===== config.mk =====
export PLATFORM = asap7
export DESIGN_NAME = serial_add_ctrl_flat
export DESIGN_NICKNAME = d
export VERILOG_FILES = /design/src/rtl/serial_add_ctrl_if.sv /design/src/rtl/serial_add_ctrl.sv /design/src/flat_wrapper.sv
export SDC_FILE = /design/constraint.sdc
export NUM_CORES = 1
export LEC_CHECK = 0
export BUFFER_PORTS_ARGS = -buffer_cell BUFx4_ASAP7_75t_R
export CAP_MARGIN = 20
export CORE_MARGIN = 1
export CORE_UTILIZATION = 45
export CORNER = TC
export CTS_CLUSTER_SIZE = 8
export DETAILED_ROUTE_END_ITERATION = 16
export PLACE_DENSITY_LB_ADDON = 0.1
export SYNTH_ARGS = -nofsm -noshare
export SYNTH_HDL_FRONTEND = slang
export SYNTH_SLANG_ARGS = --single-unit

===== constraint.sdc =====
# times in ps, capacitances in fF
create_clock -name clk -period 480 [get_ports clk]
set_clock_uncertainty 15 [all_clocks]
set_input_delay 96 -clock clk [delete_from_list [all_inputs] [get_ports clk]]
set_output_delay 96 -clock clk [all_outputs]
set_load 0.5 [all_outputs]

===== src/rtl/serial_add_ctrl_if.sv =====
// Bundle between the serial-add sequencer, its requester and the external up_counter.
// The slave modport is the sequencer's view; the master modport is the environment's view.
interface serial_add_ctrl_if #(
  parameter int CNT_W = 4,
  parameter int WIDTH = 16
);
  logic             start;
  logic [CNT_W:0]   len;
  logic [WIDTH-1:0] a;
  logic [WIDTH-1:0] b;
  logic             cin;
  logic [CNT_W-1:0] cnt_val;
  logic             cnt_load;
  logic             cnt_tc;
  logic             sum_bit;
  logic             sum_bit_valid;
  logic             busy;
  logic             done;
  logic [WIDTH-1:0] sum;
  logic             cout;
  logic             err;

  modport master (
    output start, len, a, b, cin, cnt_tc,
    input  cnt_val, cnt_load, sum_bit, sum_bit_valid, busy, done, sum, cout, err
  );

  modport slave (
    input  start, len, a, b, cin, cnt_tc,
    output cnt_val, cnt_load, sum_bit, sum_bit_valid, busy, done, sum, cout, err
  );
endinterface


===== src/rtl/serial_add_ctrl.sv =====
// Bit-serial adder sequencer: loads an external up_counter with 16-len, adds LSB first
// one bit per clock until terminal count, then presents the right-aligned sum and carry.
module serial_add_ctrl #(
  parameter int CNT_W = 4,
  parameter int WIDTH = 16
) (
  input  logic             clk,
  input  logic             rst,
  serial_add_ctrl_if.slave bus
);
  localparam int LW = CNT_W + 1;
  localparam logic [LW-1:0] W_L = LW'(WIDTH);

  localparam logic [1:0] S_IDLE = 2'd0;
  localparam logic [1:0] S_LOAD = 2'd1;
  localparam logic [1:0] S_RUN  = 2'd2;
  localparam logic [1:0] S_DONE = 2'd3;

  logic [1:0]       state_q, state_d;
  logic [WIDTH-1:0] a_sh_q, a_sh_d;
  logic [WIDTH-1:0] b_sh_q, b_sh_d;
  logic [WIDTH-1:0] sum_sh_q, sum_sh_d;
  logic             c_q, c_d;
  logic [LW-1:0]    len_q, len_d;
  logic [LW-1:0]    cnt_q, cnt_d;
  logic [CNT_W-1:0] cnt_val_q, cnt_val_d;
  logic             cnt_load_q, cnt_load_d;
  logic             sum_bit_q, sum_bit_d;
  logic             sum_bit_valid_q, sum_bit_valid_d;
  logic             busy_q, busy_d;
  logic             done_q, done_d;
  logic [WIDTH-1:0] sum_q, sum_d;
  logic             cout_q, cout_d;
  logic             err_q, err_d;

  logic             s;
  logic             c_nxt;
  logic [WIDTH-1:0] a_nxt;
  logic [WIDTH-1:0] b_nxt;
  logic [WIDTH-1:0] sum_sh_nxt;
  logic [LW-1:0]    cnt_nxt;
  logic [LW-1:0]    len_gap;
  logic             len_ok;

  always_comb begin
    state_d         = state_q;
    a_sh_d          = a_sh_q;
    b_sh_d          = b_sh_q;
    sum_sh_d        = sum_sh_q;
    c_d             = c_q;
    len_d           = len_q;
    cnt_d           = cnt_q;
    cnt_val_d       = cnt_val_q;
    cnt_load_d      = 1'b0;
    sum_bit_d       = 1'b0;
    sum_bit_valid_d = 1'b0;
    busy_d          = 1'b0;
    done_d          = 1'b0;
    sum_d           = sum_q;
    cout_d          = cout_q;
    err_d           = 1'b0;

    s          = a_sh_q[0] ^ b_sh_q[0] ^ c_q;
    c_nxt      = (a_sh_q[0] & b_sh_q[0]) | (a_sh_q[0] & c_q) | (b_sh_q[0] & c_q);
    a_nxt      = a_sh_q >> 1;
    b_nxt      = b_sh_q >> 1;
    sum_sh_nxt = {s, sum_sh_q[WIDTH-1:1]};
    cnt_nxt    = cnt_q + LW'(1);
    len_gap    = W_L - bus.len;
    len_ok     = (bus.len != '0) && (bus.len <= W_L);

    case (state_q)
      S_IDLE: begin
        if (bus.start) begin
          if (len_ok) begin
            a_sh_d     = bus.a;
            b_sh_d     = bus.b;
            c_d        = bus.cin;
            len_d      = bus.len;
            cnt_d      = '0;
            sum_sh_d   = '0;
            cnt_val_d  = len_gap[CNT_W-1:0];
            cnt_load_d = 1'b1;
            busy_d     = 1'b1;
            state_d    = S_LOAD;
          end else begin
            err_d = 1'b1;
          end
        end
      end
      S_LOAD: begin
        // Sum output is registered, so the first bit is prepared while the counter loads.
        busy_d          = 1'b1;
        sum_bit_d       = s;
        sum_bit_valid_d = 1'b1;
        state_d         = S_RUN;
      end
      S_RUN: begin
        a_sh_d   = a_nxt;
        b_sh_d   = b_nxt;
        c_d      = c_nxt;
        sum_sh_d = sum_sh_nxt;
        cnt_d    = cnt_nxt;
        if (bus.cnt_tc || (cnt_nxt == len_q)) begin
          done_d  = 1'b1;
          err_d   = !(bus.cnt_tc && (cnt_nxt == len_q));
          sum_d   = sum_sh_nxt >> (W_L - len_q);
          cout_d  = c_nxt;
          state_d = S_DONE;
        end else begin
          busy_d          = 1'b1;
          sum_bit_d       = a_nxt[0] ^ b_nxt[0] ^ c_nxt;
          sum_bit_valid_d = 1'b1;
        end
      end
      default: begin
        state_d = S_IDLE;
      end
    endcase
  end

  always_ff @(posedge clk) begin
    if (rst) begin
      state_q         <= S_IDLE;
      a_sh_q          <= '0;
      b_sh_q          <= '0;
      sum_sh_q        <= '0;
      c_q             <= 1'b0;
      len_q           <= '0;
      cnt_q           <= '0;
      cnt_val_q       <= '0;
      cnt_load_q      <= 1'b0;
      sum_bit_q       <= 1'b0;
      sum_bit_valid_q <= 1'b0;
      busy_q          <= 1'b0;
      done_q          <= 1'b0;
      sum_q           <= '0;
      cout_q          <= 1'b0;
      err_q           <= 1'b0;
    end else begin
      state_q         <= state_d;
      a_sh_q          <= a_sh_d;
      b_sh_q          <= b_sh_d;
      sum_sh_q        <= sum_sh_d;
      c_q             <= c_d;
      len_q           <= len_d;
      cnt_q           <= cnt_d;
      cnt_val_q       <= cnt_val_d;
      cnt_load_q      <= cnt_load_d;
      sum_bit_q       <= sum_bit_d;
      sum_bit_valid_q <= sum_bit_valid_d;
      busy_q          <= busy_d;
      done_q          <= done_d;
      sum_q           <= sum_d;
      cout_q          <= cout_d;
      err_q           <= err_d;
    end
  end

  assign bus.cnt_val       = cnt_val_q;
  assign bus.cnt_load      = cnt_load_q;
  assign bus.sum_bit       = sum_bit_q;
  assign bus.sum_bit_valid = sum_bit_valid_q;
  assign bus.busy          = busy_q;
  assign bus.done          = done_q;
  assign bus.sum           = sum_q;
  assign bus.cout          = cout_q;
  assign bus.err           = err_q;
endmodule

===== src/flat_wrapper.sv =====
// flat-port wrapper written by rule: the top's interface ports become plain ports
module serial_add_ctrl_flat 
#(
  parameter int CNT_W = 4,
  parameter int WIDTH = 16
)
  (clk, rst, bus_start, bus_len, bus_a, bus_b, bus_cin, bus_cnt_tc, bus_cnt_val, bus_cnt_load, bus_sum_bit, bus_sum_bit_valid, bus_busy, bus_done, bus_sum, bus_cout, bus_err);
  serial_add_ctrl_if #(.CNT_W(CNT_W), .WIDTH(WIDTH)) bus_i ();
  input  logic clk;
  input  logic rst;
  input wire logic [$bits(bus_i.start)-1:0] bus_start;
  input wire logic [$bits(bus_i.len)-1:0] bus_len;
  input wire logic [$bits(bus_i.a)-1:0] bus_a;
  input wire logic [$bits(bus_i.b)-1:0] bus_b;
  input wire logic [$bits(bus_i.cin)-1:0] bus_cin;
  input wire logic [$bits(bus_i.cnt_tc)-1:0] bus_cnt_tc;
  output wire logic [$bits(bus_i.cnt_val)-1:0] bus_cnt_val;
  output wire logic [$bits(bus_i.cnt_load)-1:0] bus_cnt_load;
  output wire logic [$bits(bus_i.sum_bit)-1:0] bus_sum_bit;
  output wire logic [$bits(bus_i.sum_bit_valid)-1:0] bus_sum_bit_valid;
  output wire logic [$bits(bus_i.busy)-1:0] bus_busy;
  output wire logic [$bits(bus_i.done)-1:0] bus_done;
  output wire logic [$bits(bus_i.sum)-1:0] bus_sum;
  output wire logic [$bits(bus_i.cout)-1:0] bus_cout;
  output wire logic [$bits(bus_i.err)-1:0] bus_err;
  assign bus_i.start = bus_start;
  assign bus_i.len = bus_len;
  assign bus_i.a = bus_a;
  assign bus_i.b = bus_b;
  assign bus_i.cin = bus_cin;
  assign bus_i.cnt_tc = bus_cnt_tc;
  assign bus_cnt_val = bus_i.cnt_val;
  assign bus_cnt_load = bus_i.cnt_load;
  assign bus_sum_bit = bus_i.sum_bit;
  assign bus_sum_bit_valid = bus_i.sum_bit_valid;
  assign bus_busy = bus_i.busy;
  assign bus_done = bus_i.done;
  assign bus_sum = bus_i.sum;
  assign bus_cout = bus_i.cout;
  assign bus_err = bus_i.err;
  serial_add_ctrl #(.CNT_W(CNT_W), .WIDTH(WIDTH)) u_core (.clk(clk), .rst(rst), .bus(bus_i));
endmodule

===== asap7_excerpts/config.mk =====
# Excerpt of asap7/config.mk
# The design's config.mk overrides what is set with ?=.
export DONT_USE_CELLS          = *x1p*_ASAP7* *xp*_ASAP7*
export DONT_USE_CELLS          += SDF* ICG*
export IO_PLACER_H             ?= M4
export IO_PLACER_V             ?= M5
export PLACE_DENSITY ?= 0.60
export MIN_ROUTING_LAYER       ?= M2
export MIN_CLK_ROUTING_LAYER   ?= M4
export MAX_ROUTING_LAYER       ?= M7

===== asap7_excerpts/tech.lef =====
# Excerpt of asap7/lef/asap7_tech_1x_201209.lef
LAYER M2
  TYPE ROUTING ;
  DIRECTION HORIZONTAL ;
  WIDTH 0.018 ;
  PITCH 0.045 0.036 ;
END M2
LAYER M3
  TYPE ROUTING ;
  DIRECTION VERTICAL ;
  PITCH 0.036 ;
  WIDTH 0.018 ;
END M3
LAYER M4
  TYPE ROUTING ;
  DIRECTION HORIZONTAL ;
  PITCH 0.048 ;
  WIDTH 0.024 ;
END M4
LAYER M5
  TYPE ROUTING ;
  DIRECTION VERTICAL ;
  PITCH 0.048 ;
  WIDTH 0.024 ;
END M5
LAYER M6
  TYPE ROUTING ;
  DIRECTION HORIZONTAL ;
  PITCH 0.064 ;
  WIDTH 0.032 ;
END M6
LAYER M7
  TYPE ROUTING ;
  DIRECTION VERTICAL ;
  PITCH 0.064 ;
  WIDTH 0.032 ;
  TYPE ROUTING ;
  DIRECTION VERTICAL ;
END M7
# Excerpt of asap7/lef/asap7sc7p5t_28_R_1x_220121a.lef
SITE asap7sc7p5t
  CLASS CORE ;
  SIZE 0.054 BY 0.270 ;
END asap7sc7p5t

===== asap7_excerpts/setRC.tcl =====
# Excerpt of asap7/setRC.tcl
# kohm/um and fF/um, for estimates until the routed wires are extracted.
set_layer_rc -layer M2 -resistance 4.62311E-02 -capacitance 1.84542E-01
set_layer_rc -layer M3 -resistance 3.63251E-02 -capacitance 1.53955E-01
set_layer_rc -layer M4 -resistance 2.03083E-02 -capacitance 1.89434E-01
set_layer_rc -layer M5 -resistance 1.93005E-02 -capacitance 1.71593E-01
set_layer_rc -layer M6 -resistance 1.18619E-02 -capacitance 1.76146E-01
set_layer_rc -layer M7 -resistance 1.25311E-02 -capacitance 1.47030E-01
set_wire_rc -signal -resistance 3.23151E-02 -capacitance 1.73323E-01
set_wire_rc -clock -resistance 5.13971E-02 -capacitance 1.44549E-01

===== asap7_excerpts/cells.lib =====
/* Parts of the Liberty data used for synthesis and timing (excerpt, values as in the source).
   Cells: for some kinds of gate, the type with the most instances after synthesis (run 1). Some
   cells of the worst setup path after synthesis (run 1) are included. Some of that path's arcs have
   their delay table, with only the index points near the path's slews and loads. Of an arc's
   conditions, only those that set its delay on the path are kept. Units and nominal conditions, the
   same in each file, are given once. Everything else is left out. */
/* asap7/lib/NLDM/asap7sc7p5t_AO_RVT_TT_nldm_211120.lib.gz */
library (asap7sc7p5t_AO_RVT_TT_nldm_211120) {
  delay_model : table_lookup;
  capacitive_load_unit (1,ff);
  leakage_power_unit : "1pW";
  time_unit : "1ps";
  voltage_unit : "1V";
  nom_temperature : 25;
  nom_voltage : 0.7;
  operating_conditions (PVT_0P7V_25C) {
    process : 1;
    temperature : 25;
    voltage : 0.7;
  }
  lu_table_template (delay_template_7x7_x1) {
    variable_1 : input_net_transition;
    variable_2 : total_output_net_capacitance;
  }
  cell (AOI211x1_ASAP7_75t_R) {
    area : 0.17496;
    pin (Y) {
      direction : output;
      function : "(!A1 * !B * !C) + (!A2 * !B * !C)";
      timing () {
        related_pin : "B";
        timing_sense : negative_unate;
        timing_type : combinational;
        when : "(!A1 * A2 * !C)";
        cell_rise (delay_template_7x7_x1) {
          index_1 ("10, 20");
          index_2 ("0.72, 1.44, 2.88");
          values ( \
            "14.2052, 18.4741, 26.8964", \
            "16.6929, 21.0094, 29.4314" \
          );
        }
      }
    }
    pin (A1) {
      direction : input;
      capacitance : 0.821352;
    }
    pin (A2) {
      direction : input;
      capacitance : 0.905058;
    }
    pin (B) {
      direction : input;
      capacitance : 0.880672;
    }
    pin (C) {
      direction : input;
      capacitance : 0.96419;
    }
  }
}
/* asap7/lib/NLDM/asap7sc7p5t_INVBUF_RVT_TT_nldm_220122.lib.gz */
library (asap7sc7p5t_INVBUF_RVT_TT_nldm_211120) {
  lu_table_template (delay_template_7x7_x1) {
    variable_1 : input_net_transition;
    variable_2 : total_output_net_capacitance;
  }
  cell (BUFx2_ASAP7_75t_R) {
    area : 0.0729;
    leakage_power () {
      value : 136.426;
    }
    pin (Y) {
      direction : output;
      function : "A";
      timing () {
        related_pin : "A";
        timing_sense : positive_unate;
        timing_type : combinational;
        cell_rise (delay_template_7x7_x1) {
          index_1 ("10, 20, 40");
          index_2 ("2.88, 5.76, 11.52, 23.04");
          values ( \
            "22.2233, 28.3809, 39.8884, 62.7182", \
            "25.515, 31.5351, 43.0399, 65.9169", \
            "31.04, 37.1229, 48.6769, 71.4952" \
          );
        }
      }
    }
    pin (A) {
      direction : input;
      capacitance : 0.534279;
    }
  }
}
/* asap7/lib/NLDM/asap7sc7p5t_OA_RVT_TT_nldm_211120.lib.gz */
library (asap7sc7p5t_OA_RVT_TT_nldm_211120) {
  lu_table_template (delay_template_7x7_x1) {
    variable_1 : input_net_transition;
    variable_2 : total_output_net_capacitance;
  }
  cell (OA211x2_ASAP7_75t_R) {
    area : 0.11664;
    leakage_power () {
      value : 158.446;
    }
    pin (Y) {
      direction : output;
      function : "(A1 * B * C) + (A2 * B * C)";
      timing () {
        related_pin : "B";
        timing_sense : positive_unate;
        timing_type : combinational;
        when : "(A1 * A2 * C)";
        cell_fall (delay_template_7x7_x1) {
          index_1 ("5, 10, 20");
          index_2 ("1.44, 2.88");
          values ( \
            "35.09, 39.0991", \
            "36.8354, 40.8781", \
            "40.1358, 44.159" \
          );
        }
      }
    }
    pin (A1) {
      direction : input;
      capacitance : 0.488092;
    }
    pin (A2) {
      direction : input;
      capacitance : 0.516908;
    }
    pin (B) {
      direction : input;
      capacitance : 0.393812;
    }
    pin (C) {
      direction : input;
      capacitance : 0.404454;
    }
  }
}
/* asap7/lib/NLDM/asap7sc7p5t_SEQ_RVT_TT_nldm_220123.lib */
library (asap7sc7p5t_SEQ_RVT_TT_nldm_220123) {
  cell (DFFHQNx1_ASAP7_75t_R) {
    area : 0.2916;
    leakage_power () {
      value : 229.737;
    }
    pin (QN) {
      direction : output;
      function : "IQN";
    }
    pin (CLK) {
      direction : input;
      capacitance : 0.474736;
    }
    pin (D) {
      direction : input;
      capacitance : 0.558822;
    }
    ff (IQN,IQNN) {
      clocked_on : "CLK";
      next_state : "!D";
    }
  }
}
/* asap7/lib/NLDM/asap7sc7p5t_SIMPLE_RVT_TT_nldm_211120.lib.gz */
library (asap7sc7p5t_SIMPLE_RVT_TT_nldm_211120) {
  lu_table_template (delay_template_7x7_x1) {
    variable_1 : input_net_transition;
    variable_2 : total_output_net_capacitance;
  }
  cell (AND2x2_ASAP7_75t_R) {
    area : 0.08748;
    pin (Y) {
      direction : output;
      function : "(A * B)";
      timing () {
        related_pin : "A";
        timing_sense : positive_unate;
        timing_type : combinational;
        cell_rise (delay_template_7x7_x1) {
          index_1 ("5, 10, 20");
          index_2 ("1.44, 2.88");
          values ( \
            "19.6216, 23.2398", \
            "20.8447, 24.452", \
            "23.1758, 26.7769" \
          );
        }
      }
    }
    pin (A) {
      direction : input;
      capacitance : 0.483326;
    }
    pin (B) {
      direction : input;
      capacitance : 0.526322;
    }
  }
  cell (NAND2x1_ASAP7_75t_R) {
    area : 0.08748;
    leakage_power () {
      value : 91.2355;
    }
    pin (Y) {
      direction : output;
      function : "(!A) + (!B)";
      timing () {
        related_pin : "B";
        timing_sense : negative_unate;
        timing_type : combinational;
        cell_fall (delay_template_7x7_x1) {
          index_1 ("20, 40, 80, 160");
          index_2 ("0.72, 1.44, 2.88");
          values ( \
            "10.2158, 13.1088, 17.7457", \
            "12.9037, 16.8992, 23.1671", \
            "15.9811, 21.3879, 30.0204", \
            "19.2702, 26.6206, 38.4652" \
          );
        }
      }
    }
    pin (A) {
      direction : input;
      capacitance : 0.990183;
    }
    pin (B) {
      direction : input;
      capacitance : 0.990331;
    }
  }
  cell (OR4x1_ASAP7_75t_R) {
    area : 0.10206;
    pin (Y) {
      direction : output;
      function : "(A) + (B) + (C) + (D)";
      timing () {
        related_pin : "D";
        timing_sense : positive_unate;
        timing_type : combinational;
        cell_fall (delay_template_7x7_x1) {
          index_1 ("5, 10");
          index_2 ("1.44, 2.88");
          values ( \
            "40.7448, 47.3437", \
            "41.7428, 48.3407" \
          );
        }
      }
    }
    pin (A) {
      direction : input;
      capacitance : 0.596175;
    }
    pin (B) {
      direction : input;
      capacitance : 0.551855;
    }
    pin (C) {
      direction : input;
      capacitance : 0.547777;
    }
    pin (D) {
      direction : input;
      capacitance : 0.567232;
    }
  }
  cell (XNOR2x2_ASAP7_75t_R) {
    area : 0.16038;
    pin (Y) {
      direction : output;
      function : "(A * B) + (!A * !B)";
      timing () {
        related_pin : "B";
        timing_sense : negative_unate;
        timing_type : combinational;
        when : "!A";
        cell_rise (delay_template_7x7_x1) {
          index_1 ("10, 20, 40");
          index_2 ("1.44, 2.88");
          values ( \
            "29.7374, 33.0178", \
            "32.7222, 36.0274", \
            "37.669, 40.9712" \
          );
        }
      }
    }
    pin (A) {
      direction : input;
      capacitance : 0.972655;
    }
    pin (B) {
      direction : input;
      capacitance : 0.940348;
    }
  }
}

# The excerpt's cells in the synthesized netlist (run 1)
[synth_cells_by_type]
columns = ["lib_cell", "count", "area_um2"]
rows = [
  ["DFFHQNx1", 86, 25.078],
  ["OA211x2", 61, 7.115],
  ["NAND2x1", 56, 4.899],
  ["BUFx2", 44, 3.208],
  ["AOI211x1", 36, 6.299],
  ["AND2x2", 23, 2.012],
  ["XNOR2x2", 11, 1.764],
  ["OR4x1", 7, 0.714],
  ["other types (27)", 211, 19.406],
  ["total", 535, 70.494],
]

# Worst setup path after synthesis (run 1), arc by arc
# No wires, ideal clock.
[synth_launch]
kind = "input-to-reg"
port_arrival_ps = 96.0
[synth_path_arcs]
columns = ["lib_cell", "arc", "edges", "in_slew_ps", "fanout", "load_cap_fF", "arc_delay_ps", "out_arrival_ps"]
rows = [
  ["OR4x1", "D->Y", "fall->fall", 0.0, 3, 1.86, 41.7, 137.7],
  ["XNOR2x2", "B->Y", "fall->rise", 22.0, 3, 1.66, 33.7, 171.4],
  ["AND2x2", "A->Y", "rise->rise", 13.5, 3, 1.60, 22.1, 193.4],
  ["BUFx2", "A->Y", "rise->rise", 12.6, 10, 6.26, 30.2, 223.6],
  ["BUFx2", "A->Y", "rise->rise", 31.1, 10, 9.89, 42.9, 266.5],
  ["NAND2x1", "B->Y", "rise->fall", 46.9, 1, 0.39, 11.5, 278.0],
  ["OA211x2", "B->Y", "fall->fall", 13.6, 1, 0.88, 36.4, 314.5],
  ["AOI211x1", "B->Y", "fall->rise", 13.7, 1, 0.56, 14.2, 328.6],
]
[synth_capture]
t_arrival_ps = 328.6
t_required_ps = 444.6
setup_slack_ps = 116.0

==> results of run 1 <==
registers in the layout (all words and copies together), names as in the netlist:
register                  cells
u_core.a_sh_q                16
u_core.b_sh_q                16
u_core.bus.busy               1
u_core.bus.cnt_load           1
u_core.bus.cnt_val            4
u_core.bus.cout               1
u_core.bus.done               1
u_core.bus.err                1
u_core.bus.sum               16
u_core.bus.sum_bit            1
u_core.bus.sum_bit_valid      1
u_core.c_q                    1
u_core.cnt_q                  5
u_core.len_q                  4
u_core.state_q                2
u_core.sum_sh_q              15
worst max path at each step:
stage	to	slack [ps]	cells past startpoint
final	u_core.bus.sum[4]$_SDFFE_PP0P_	66	7
after global routing	u_core.bus.sum[4]$_SDFFE_PP0P_	50	7
after CTS	u_core.bus.sum[4]$_SDFFE_PP0P_	66	7
after detailed placement	u_core.b_sh_q[1]$_SDFFE_PP0P_	63	8
after global placement	u_core.b_sh_q[1]$_SDFFE_PP0P_	67	8
after floorplan	u_core.b_sh_q[5]$_SDFFE_PP0P_	116	8
logic make-up after synthesis:
group / after synthesis
buffers and inverters: 91
xor gates and xnor gates: 14
adders and majority gates: 1
AOI/OAI and AO/OA: 183
and+or+nand+nor: 160
DFF: 86
worst max-delay path: cells and delay by family, from the launching register on:
family | cells | cell delay [ps]
AOI/OAI and AO/OA | 3 | 97
and+or+nand+nor | 3 | 87
DFF | 1 | 65
adders and majority gates | 1 | 135
metrics by stage:
stage | util [%] | cells | power [mW] | instance area, um2
2_1_floorplan | - | 535 | 0.367 | 70.5
3_3_place_gp | 50.1 | 658 | 0.388 | 77.6
3_5_place_dp | 50.1 | 658 | 0.388 | 77.6
4_1_cts | 51.4 | 674 | 0.532 | 79.7
5_1_grt | 51.4 | 674 | 0.546 | 79.7
6_report | 51.4 | 674 | 0.529 | 79.7
power groups by stage:
stage / logic, mW / clock network (mW) / registers, mW
CTS: 0.138 / 0.153 / 0.242
global route: 0.144 / 0.159 / 0.243
global placement: 0.137 / 0 / 0.251
detailed placement: 0.137 / 0 / 0.251
floorplan: 0.117 / 0 / 0.249
finish: 0.137 / 0.151 / 0.242
layer usage:
metal,up-vias,routed length (um)
M1,1975,-
M4,48,81
M5,0,51
M2,2710,616
M3,203,611
M6,0,0
M7,-,0
final cells by class:
| type | instances | area (um2) | area share (%) |
|---|---|---|---|
| clock inverter | 3 | 0.248 | 0.311 |
| timing repair buffer | 78 | 7.99 | 10.0 |
| tap | 92 | 2.68 | 3.37 |
| clock buffer | 13 | 1.84 | 2.31 |
| inverter | 44 | 1.92 | 2.42 |
| multi-input combinational | 358 | 39.9 | 50.1 |
| sequential | 86 | 25.1 | 31.5 |
cells in the final DEF, fill, tap and decap left out, drive strengths merged, types with 15 or more instances in the layout:
| cell | netlist | layout |
|---|---|---|
| DFFHQN | 86 | 86 |
| AOI211 | 36 | 36 |
| BUF | 47 | 91 |
| OR2 | 19 | 19 |
| AND2 | 23 | 23 |
| NAND2 | 56 | 56 |
| OA21 | 23 | 23 |
| AO21 | 26 | 26 |
| INV | 44 | 47 |
| OA211 | 61 | 61 |
| OAI22 | 15 | 15 |
| OR3 | 25 | 25 |
==> flow_summary.ini, run 1 <==
[setup_path]
worstRegToRegCells = 7
r2r-end = u_core.bus.sum[4]$_SDFFE_PP0P_
critPathMostFrequentCell = NAND2x1
cp_cell_sequence = FAx1, NAND2x1, OA211x2, AO21x1, OA21x2, OR5x1, NAND2x1
crit_path_max_incr_delay_ps = 135
startpoint_type = flip-flop
cp_slowest_cell = FAx1
r2r_start = u_core.b_sh_q[0]$_SDFFE_PP0P_
cp_max_fo = 6
startpoint = u_core.b_sh_q[0]$_SDFFE_PP0P_
critPathKind = reg2reg
rrSetupSlack_ps = 66
arrival_ps = 450
endpoint_kind = flip-flop
required_ps = 517

[global_route]
grtUsagem3_pct = 14.3
grt_pass1_vias = 4549
track_usage_pct = 8.04
grt_pass1_wl_um = 2230
busiest_layer = M2
grt_start_max_net_pins = 40
grt_overflow = 0
m4_usage_pct = 1.81
grtUsagem2_pct = 20.5

[power_and_ir_drop]
p_sw_share_pct = 29.0
vdd_drop_max_mv = 1.94
pwr-share-seq_pct = 45.7
power_density_nw_per_um2 = 6640
p_sw_mw = 0.154
power.internal_mw = 0.375
combPwrFrac_pct = 25.9
total_leakage_power_nw = 72.8
pwr-share-clk_pct = 28.4

[clock_tree]
postCtsSetupBuffers = 0
cts_tree = built
holdBufCountCts = 0
cts_root_buf = BUFx4
clock_latency_ps = 65
htreeDepth = 3
numCtsBuffers = 9
cts.sinks = 86
cts.repair.resized = 0
clk_transition_reported_paths_ps = 28
cts_buffer_depth = 2

[floorplan]
die_h_um = 14.5
ios = 69
core_um2 = 155
rows = 46
dieWidth_um = 14.5
start_util_pct = 45.5
die_area_um2 = 211

[cells_and_area]
fill_cells = 817
antenna_cells = 0
fin_nets = 620
syn_to_final_growth_pct = 13.0
drive_gt1_share_pct = 40.9

[logic_synthesis]
yosys.area.top_type = DFFHQNx1
synthesis.nets = 578
synth-simple-area-share_pct = 20.5
yosys-top-cells-count = 86 x DFFHQNx1, 61 x OA211x2, 56 x NAND2x1
synth_area_leaders = DFFHQNx1 36%, OA211x2 10%, AOI211x1 8.9%, NAND2x1 6.9%, BUFx2 4.6%
synthAdderAreaFrac_pct = 0.290
synth_warnings = 1
ys_seq_elements = 86
synth_compound_area_share_pct = 32.6
netlist_instances = 535
synth.most_common_cell = DFFHQNx1
synth_area_um2 = 70.5
syn_avg_cell_area_um2 = 0.132
synth_comb_area_leader = compound AO/OA/AOI/OAI gates
synth_cell_types = 35
synth_top_area_share_pct = 35.6
synth-xor-area-share_pct = 3.21
synth-main-ff-cell = DFFHQNx1
synth_seq_area_share_pct = 35.6
async_reset_ff_share_pct = 0

[status]
status = finished, final reports clean

[min_path]
hold_class = reg2reg
whs_endpoint = u_core.b_sh_q[6]$_SDFFE_PP0P_
min_from = u_core.b_sh_q[7]$_SDFFE_PP0P_
holdPathStages = 1

[timing]
tightest_slew_ps = 199
period_share_pct = 86.2
maxSlewViolCount = 0
relSlewSlack_pct = 37.8
rsz0062_at_grt = false
setup_viol = 0
finalSetupTns_ps = 0
finalHoldViolCount = 0
clock.fmax_mhz = 2420
holdWs_ps = 39.1
setup_ws_ps = 66.3
fin_crit_ps = 414

[placement]
port_buffers = 68
dpl.hpwl_um = 962
dpl_worst_slack_ps = 63.5
place_congestion = 0.549

[route]
viasPerCell = 7.32
via_count = 4936
wl_per_cell_um = 2.02
drc = 0
dr.pass1.iters = 4
postRouteAntennaNets = 0
routed_wl_um = 1360
drtIter0Drc = 154

[job]
cap_violations = 0
No activity file was read; power rests on OpenSTA's default activity.
==> run 2, diff against run 1 <==
- PLACE_DENSITY: default -> 0.66
- PLACE_DENSITY_LB_ADDON: 0.1 -> default
==> run 2 against run 1 <==
  * Total power is 3.4% lower
  * Clock-buffer cell count fell by 1
  * Worst hold slack worse by 0.13 ps
  * Die area unchanged
  * Highest routed layer unchanged
  * Sequential power about the same
==> flow_summary.ini, run 2 (synthesized netlist as in run 1, its figures left out) <==
[timing]
tightest_slew_ps = 174
fin_crit_ps = 413
rsz0062_at_grt = false
clock.fmax_mhz = 2420
finalSetupTns_ps = 0
maxSlewViolCount = 0
finalHoldViolCount = 0
setup_viol = 0
relSlewSlack_pct = 45.7
period_share_pct = 86.0

[min_path]
holdPathStages = 1
hold_class = reg2reg

[route]
postRouteAntennaNets = 0
viasPerCell = 7.28
dr.pass1.iters = 4
wl_m3_um = 620
drc = 0
via_count = 4923
drtIter0Drc = 209
routed_wl_um = 1330
wl_per_cell_um = 1.97
route.m4.wl_um = 97
wl_m2_um = 562

[setup_path]
crit_path_max_incr_delay_ps = 92
required_ps = 514
cp_cell_sequence = INVx1, OA211x2, OA211x2, OA21x2, OA211x2, AOI211x1
endpoint_kind = flip-flop
critPathMostFrequentCell = OA211x2
cp.buffers_inverters = 1
crit_family = compound AO/OA/AOI/OAI gates
critPathKind = reg2reg
startpoint_type = flip-flop
worstRegToRegCells = 6
arrival_ps = 446
cp_slowest_cell = DFFHQNx1
cp_max_fo = 16
path_depth = 6

[power_and_ir_drop]
power_density_nw_per_um2 = 6440
vdd_drop_max_mv = 1.95
total_leakage_power_nw = 72.2
finalPower_mw = 0.511

[clock_tree]
holdBufCountCts = 0
postCtsSetupBuffers = 0
cts_buffer_depth = 2
cts_tree = built
clock_latency_ps = 65
cts_root_buf = BUFx4
htreeDepth = 3
clk_transition_reported_paths_ps = 27
cts.repair.resized = 0
numCtsBuffers = 9
cts.sinks = 86

[global_route]
grt_start_max_net_pins = 39
grt_pass1_vias = 4566
grt_pass1_wl_um = 2180
track_usage_pct = 7.89
grt_overflow = 0

[cells_and_area]
antenna_cells = 0
final_cells = 676
drive_gt1_share_pct = 41.1
multi_input_area_um2 = 39.9
regArea_um2 = 25.1
fill_cells = 797
fin_nets = 622
final_common_cell = DFFHQNx1
design_area_um2 = 79.4
syn_to_final_growth_pct = 12.6
mostFrequentLayoutCells = 86 x DFFHQNx1, 77 x BUFx4, 61 x OA211x2

[floorplan]
start_util_pct = 45.5
core_um2 = 155
rows = 46
die_h_um = 14.5
ios = 69
dieWidth_um = 14.5
die_area_um2 = 211

[job]
cap_violations = 0

[status]
status = finished, final reports clean

[placement]
dp_cells = 660
dpl.hpwl_um = 964
place_area_um2 = 77.6
place_congestion = 0.557
port_buffers = 68
[run 2: report_power, final]
| part | total, mW | internal [mW] | switching, mW |
|---|---|---|---|
| Sequential | 0.242 | 0.232 | 0.0105 |
| Clock | 0.133 | 0.0588 | 0.0739 |
| Combinational | 0.136 | 0.0667 | 0.0694 |
[run 2: path summary, 6_finish.rpt]
| check | startpoint | to | slack, ps |
|---|---|---|---|
| max | u_core.len_q[1]$_SDFFE_PP0P_ | u_core.bus.sum[7]$_SDFFE_PP0P_ | 67 |
| min | u_core.a_sh_q[3]$_SDFFE_PP0P_ | u_core.a_sh_q[2]$_SDFFE_PP0P_ | 39 |
| max reg2reg | u_core.len_q[1]$_SDFFE_PP0P_ | u_core.bus.sum[7]$_SDFFE_PP0P_ | 67 |
| min reg2reg | u_core.a_sh_q[3]$_SDFFE_PP0P_ | u_core.a_sh_q[2]$_SDFFE_PP0P_ | 39 |
[run 2: routing by layer]
metal / track usage [%] / up-vias / share of wire (%)
M1: - / 1978 / -
M7: 0 / - / 0
M5: 2.97 / 0 / 4.0
M4: 2.00 / 57 / 7.3
M2: 19.4 / 2658 / 42
M6: 0 / 0 / 0
M3: 14.3 / 230 / 46
[run 2: cell type report]
type                    count  area share [%]
clock buffers              12            1.82
clock inverters             4           0.404
inverters                  44            2.42
multi-input cells         358            50.3
flip-flops and latches     86            31.6
well taps                  92            3.38
repair buffers             80            10.1
[run 2: worst reg2reg max path: stages, from the launching register on]
cell and delay [ps]:
DFFHQNx1 92, INVx1 71, OA211x2 68, OA211x2 42, OA21x2 44, OA211x2 50
AOI211x1 16
[run 2: metrics by stage]
| step | hold WS (ps) | util (%) | setup WS (ps) |
|---|---|---|---|
| 4_1_cts | 39.4 | 51.3 | 67.7 |
| 5_1_grt | 42.1 | 51.3 | 50.6 |
| 2_1_floorplan | 40.4 | - | 116 |
| 6_report | 39.0 | 51.3 | 67.2 |
| 3_5_place_dp | 42.2 | 50.1 | 65.6 |
| 3_3_place_gp | 41.3 | 50.1 | 67.1 |
==> run 3, diff against run 2 <==
==> constraint.sdc (replaced) <==
# times in ps, capacitances in fF
create_clock -name clk -period 480 [get_ports clk]
set_clock_uncertainty 15 [all_clocks]
set_input_delay 24 -clock clk [delete_from_list [all_inputs] [get_ports clk]]
set_output_delay 24 -clock clk [all_outputs]
set_load 0.5 [all_outputs]
==> run 3 against run 2 <==
  * Via count increased by 4.3%
  * Global-route usage rose by 0.25 points
  * First-iteration DRC count shrank 38%
==> flow_summary.ini, run 3 (synthesized netlist as in run 1, its figures left out) <==
[route]
drtIter0Drc = 130
viasPerCell = 7.13
drc = 0
via_count = 5133
wl_per_cell_um = 1.91
postRouteAntennaNets = 0
dr.pass1.iters = 4
routed_wl_um = 1370

[placement]
port_buffers = 68
dpl.hpwl_um = 948
dpl_worst_slack_ps = 65.4
place_congestion = 0.543
dp_cells = 658

[status]
status = finished, final reports clean

[setup_path]
startpoint_type = flip-flop
cp.buffers_inverters = 0
crit_path_max_incr_delay_ps = 133
startpoint = u_core.b_sh_q[0]$_SDFFE_PP0P_
critPathKind = reg2reg
required_ps = 516
cp_cell_sequence = FAx1, NAND2x1, OA211x2, AO21x1, OA21x2, OR5x1, NAND2x1
cp_max_fo = 6
crit_family = adder cells
critPathMostFrequentCell = NAND2x1
endpoint_kind = flip-flop
r2r_start = u_core.b_sh_q[0]$_SDFFE_PP0P_
arrival_ps = 448
rrSetupSlack_ps = 68
cp_slowest_cell = FAx1

[timing]
fin_crit_ps = 412
finalHoldViolCount = 0
setup_ws_ps = 68.2
holdWs_ps = 4.76
relSlewSlack_pct = 34.2
finalSetupTns_ps = 0
rsz0062_at_grt = false
clock.fmax_mhz = 2430
maxSlewViolCount = 0
period_share_pct = 85.8
setup_viol = 0
tightest_slew_ps = 211

[global_route]
track_usage_pct = 8.15
grt_overflow = 0
grt_pass1_wl_um = 2270
grt_pass1_vias = 4987
grt_start_max_net_pins = 38

[clock_tree]
postCtsSetupBuffers = 0
cts_tree = built
clk_transition_reported_paths_ps = 26
cts_root_buf = BUFx4
clock_latency_ps = 65
htreeDepth = 3
numCtsBuffers = 9
cts_buffer_depth = 2
cts.repair.resized = 0
cts.sinks = 86
holdBufCountCts = 44

[floorplan]
rows = 46
start_util_pct = 45.5
core_um2 = 155
die_area_um2 = 211
dieWidth_um = 14.5
ios = 69
die_h_um = 14.5

[cells_and_area]
final_cells = 720
fin_nets = 666
drive_gt1_share_pct = 45.2
antenna_cells = 0
final_common_cell = DFFHQNx1
fill_cells = 805
syn_to_final_growth_pct = 17.4
mostFrequentLayoutCells = 86 x DFFHQNx1, 77 x BUFx4, 61 x OA211x2

[min_path]
hold_class = in2reg
min_from = rst

[power_and_ir_drop]
vdd_drop_max_mv = 1.71
power_density_nw_per_um2 = 6340
finalPower_mw = 0.525
total_leakage_power_nw = 75.6

[job]
cap_violations = 0
## run 3: worst min-delay path: stages
cell and delay [ps]:
BUFx2 13, BUFx4 45, AOI21x1 16
## run 3: where the power goes
group	internal (mW)	switching [mW]	total (mW)
clock	0.0668	0.0737	0.140
combinational	0.0713	0.0707	0.142
sequential	0.232	0.0106	0.242
total	0.370	0.155	0.525
## run 3: metrics by stage
step	util (%)	area, um2
4_1_cts	53.3	82.6
2_1_floorplan	-	70.5
5_1_grt	53.4	82.8
3_3_place_gp	50.0	77.5
6_report	53.4	82.8
3_5_place_dp	50.0	77.5
## run 3: metal layers
metal | wire (um) | track usage [%] | vias up
M7 | 0 | 0 | -
M6 | 0 | 0 | 0
M5 | 48 | 2.81 | 0
M4 | 103 | 1.92 | 54
M3 | 644 | 15.7 | 242
M2 | 575 | 19.2 | 2771
M1 | - | - | 2066
## run 3: path summary, 6_finish.rpt
check	end	cells after the start
max	u_core.bus.sum[4]$_SDFFE_PP0P_	7
min reg2reg	u_core.a_sh_q[14]$_SDFFE_PP0P_	1
max reg2reg	u_core.bus.sum[4]$_SDFFE_PP0P_	7
min	u_core.bus.sum[13]$_SDFFE_PP0P_	3
## run 3: area by class of cell
type / count / area, um2 / share of cell area (%)
Clock buffer: 13 / 1.65 / 1.99
Clock inverter: 3 / 0.262 / 0.317
Inverter: 44 / 1.92 / 2.32
Multi-Input combinational cell: 358 / 39.9 / 48.2
Sequential cell: 86 / 25.1 / 30.3
Tap cell: 92 / 2.68 / 3.24
Timing Repair Buffer: 124 / 11.3 / 13.6
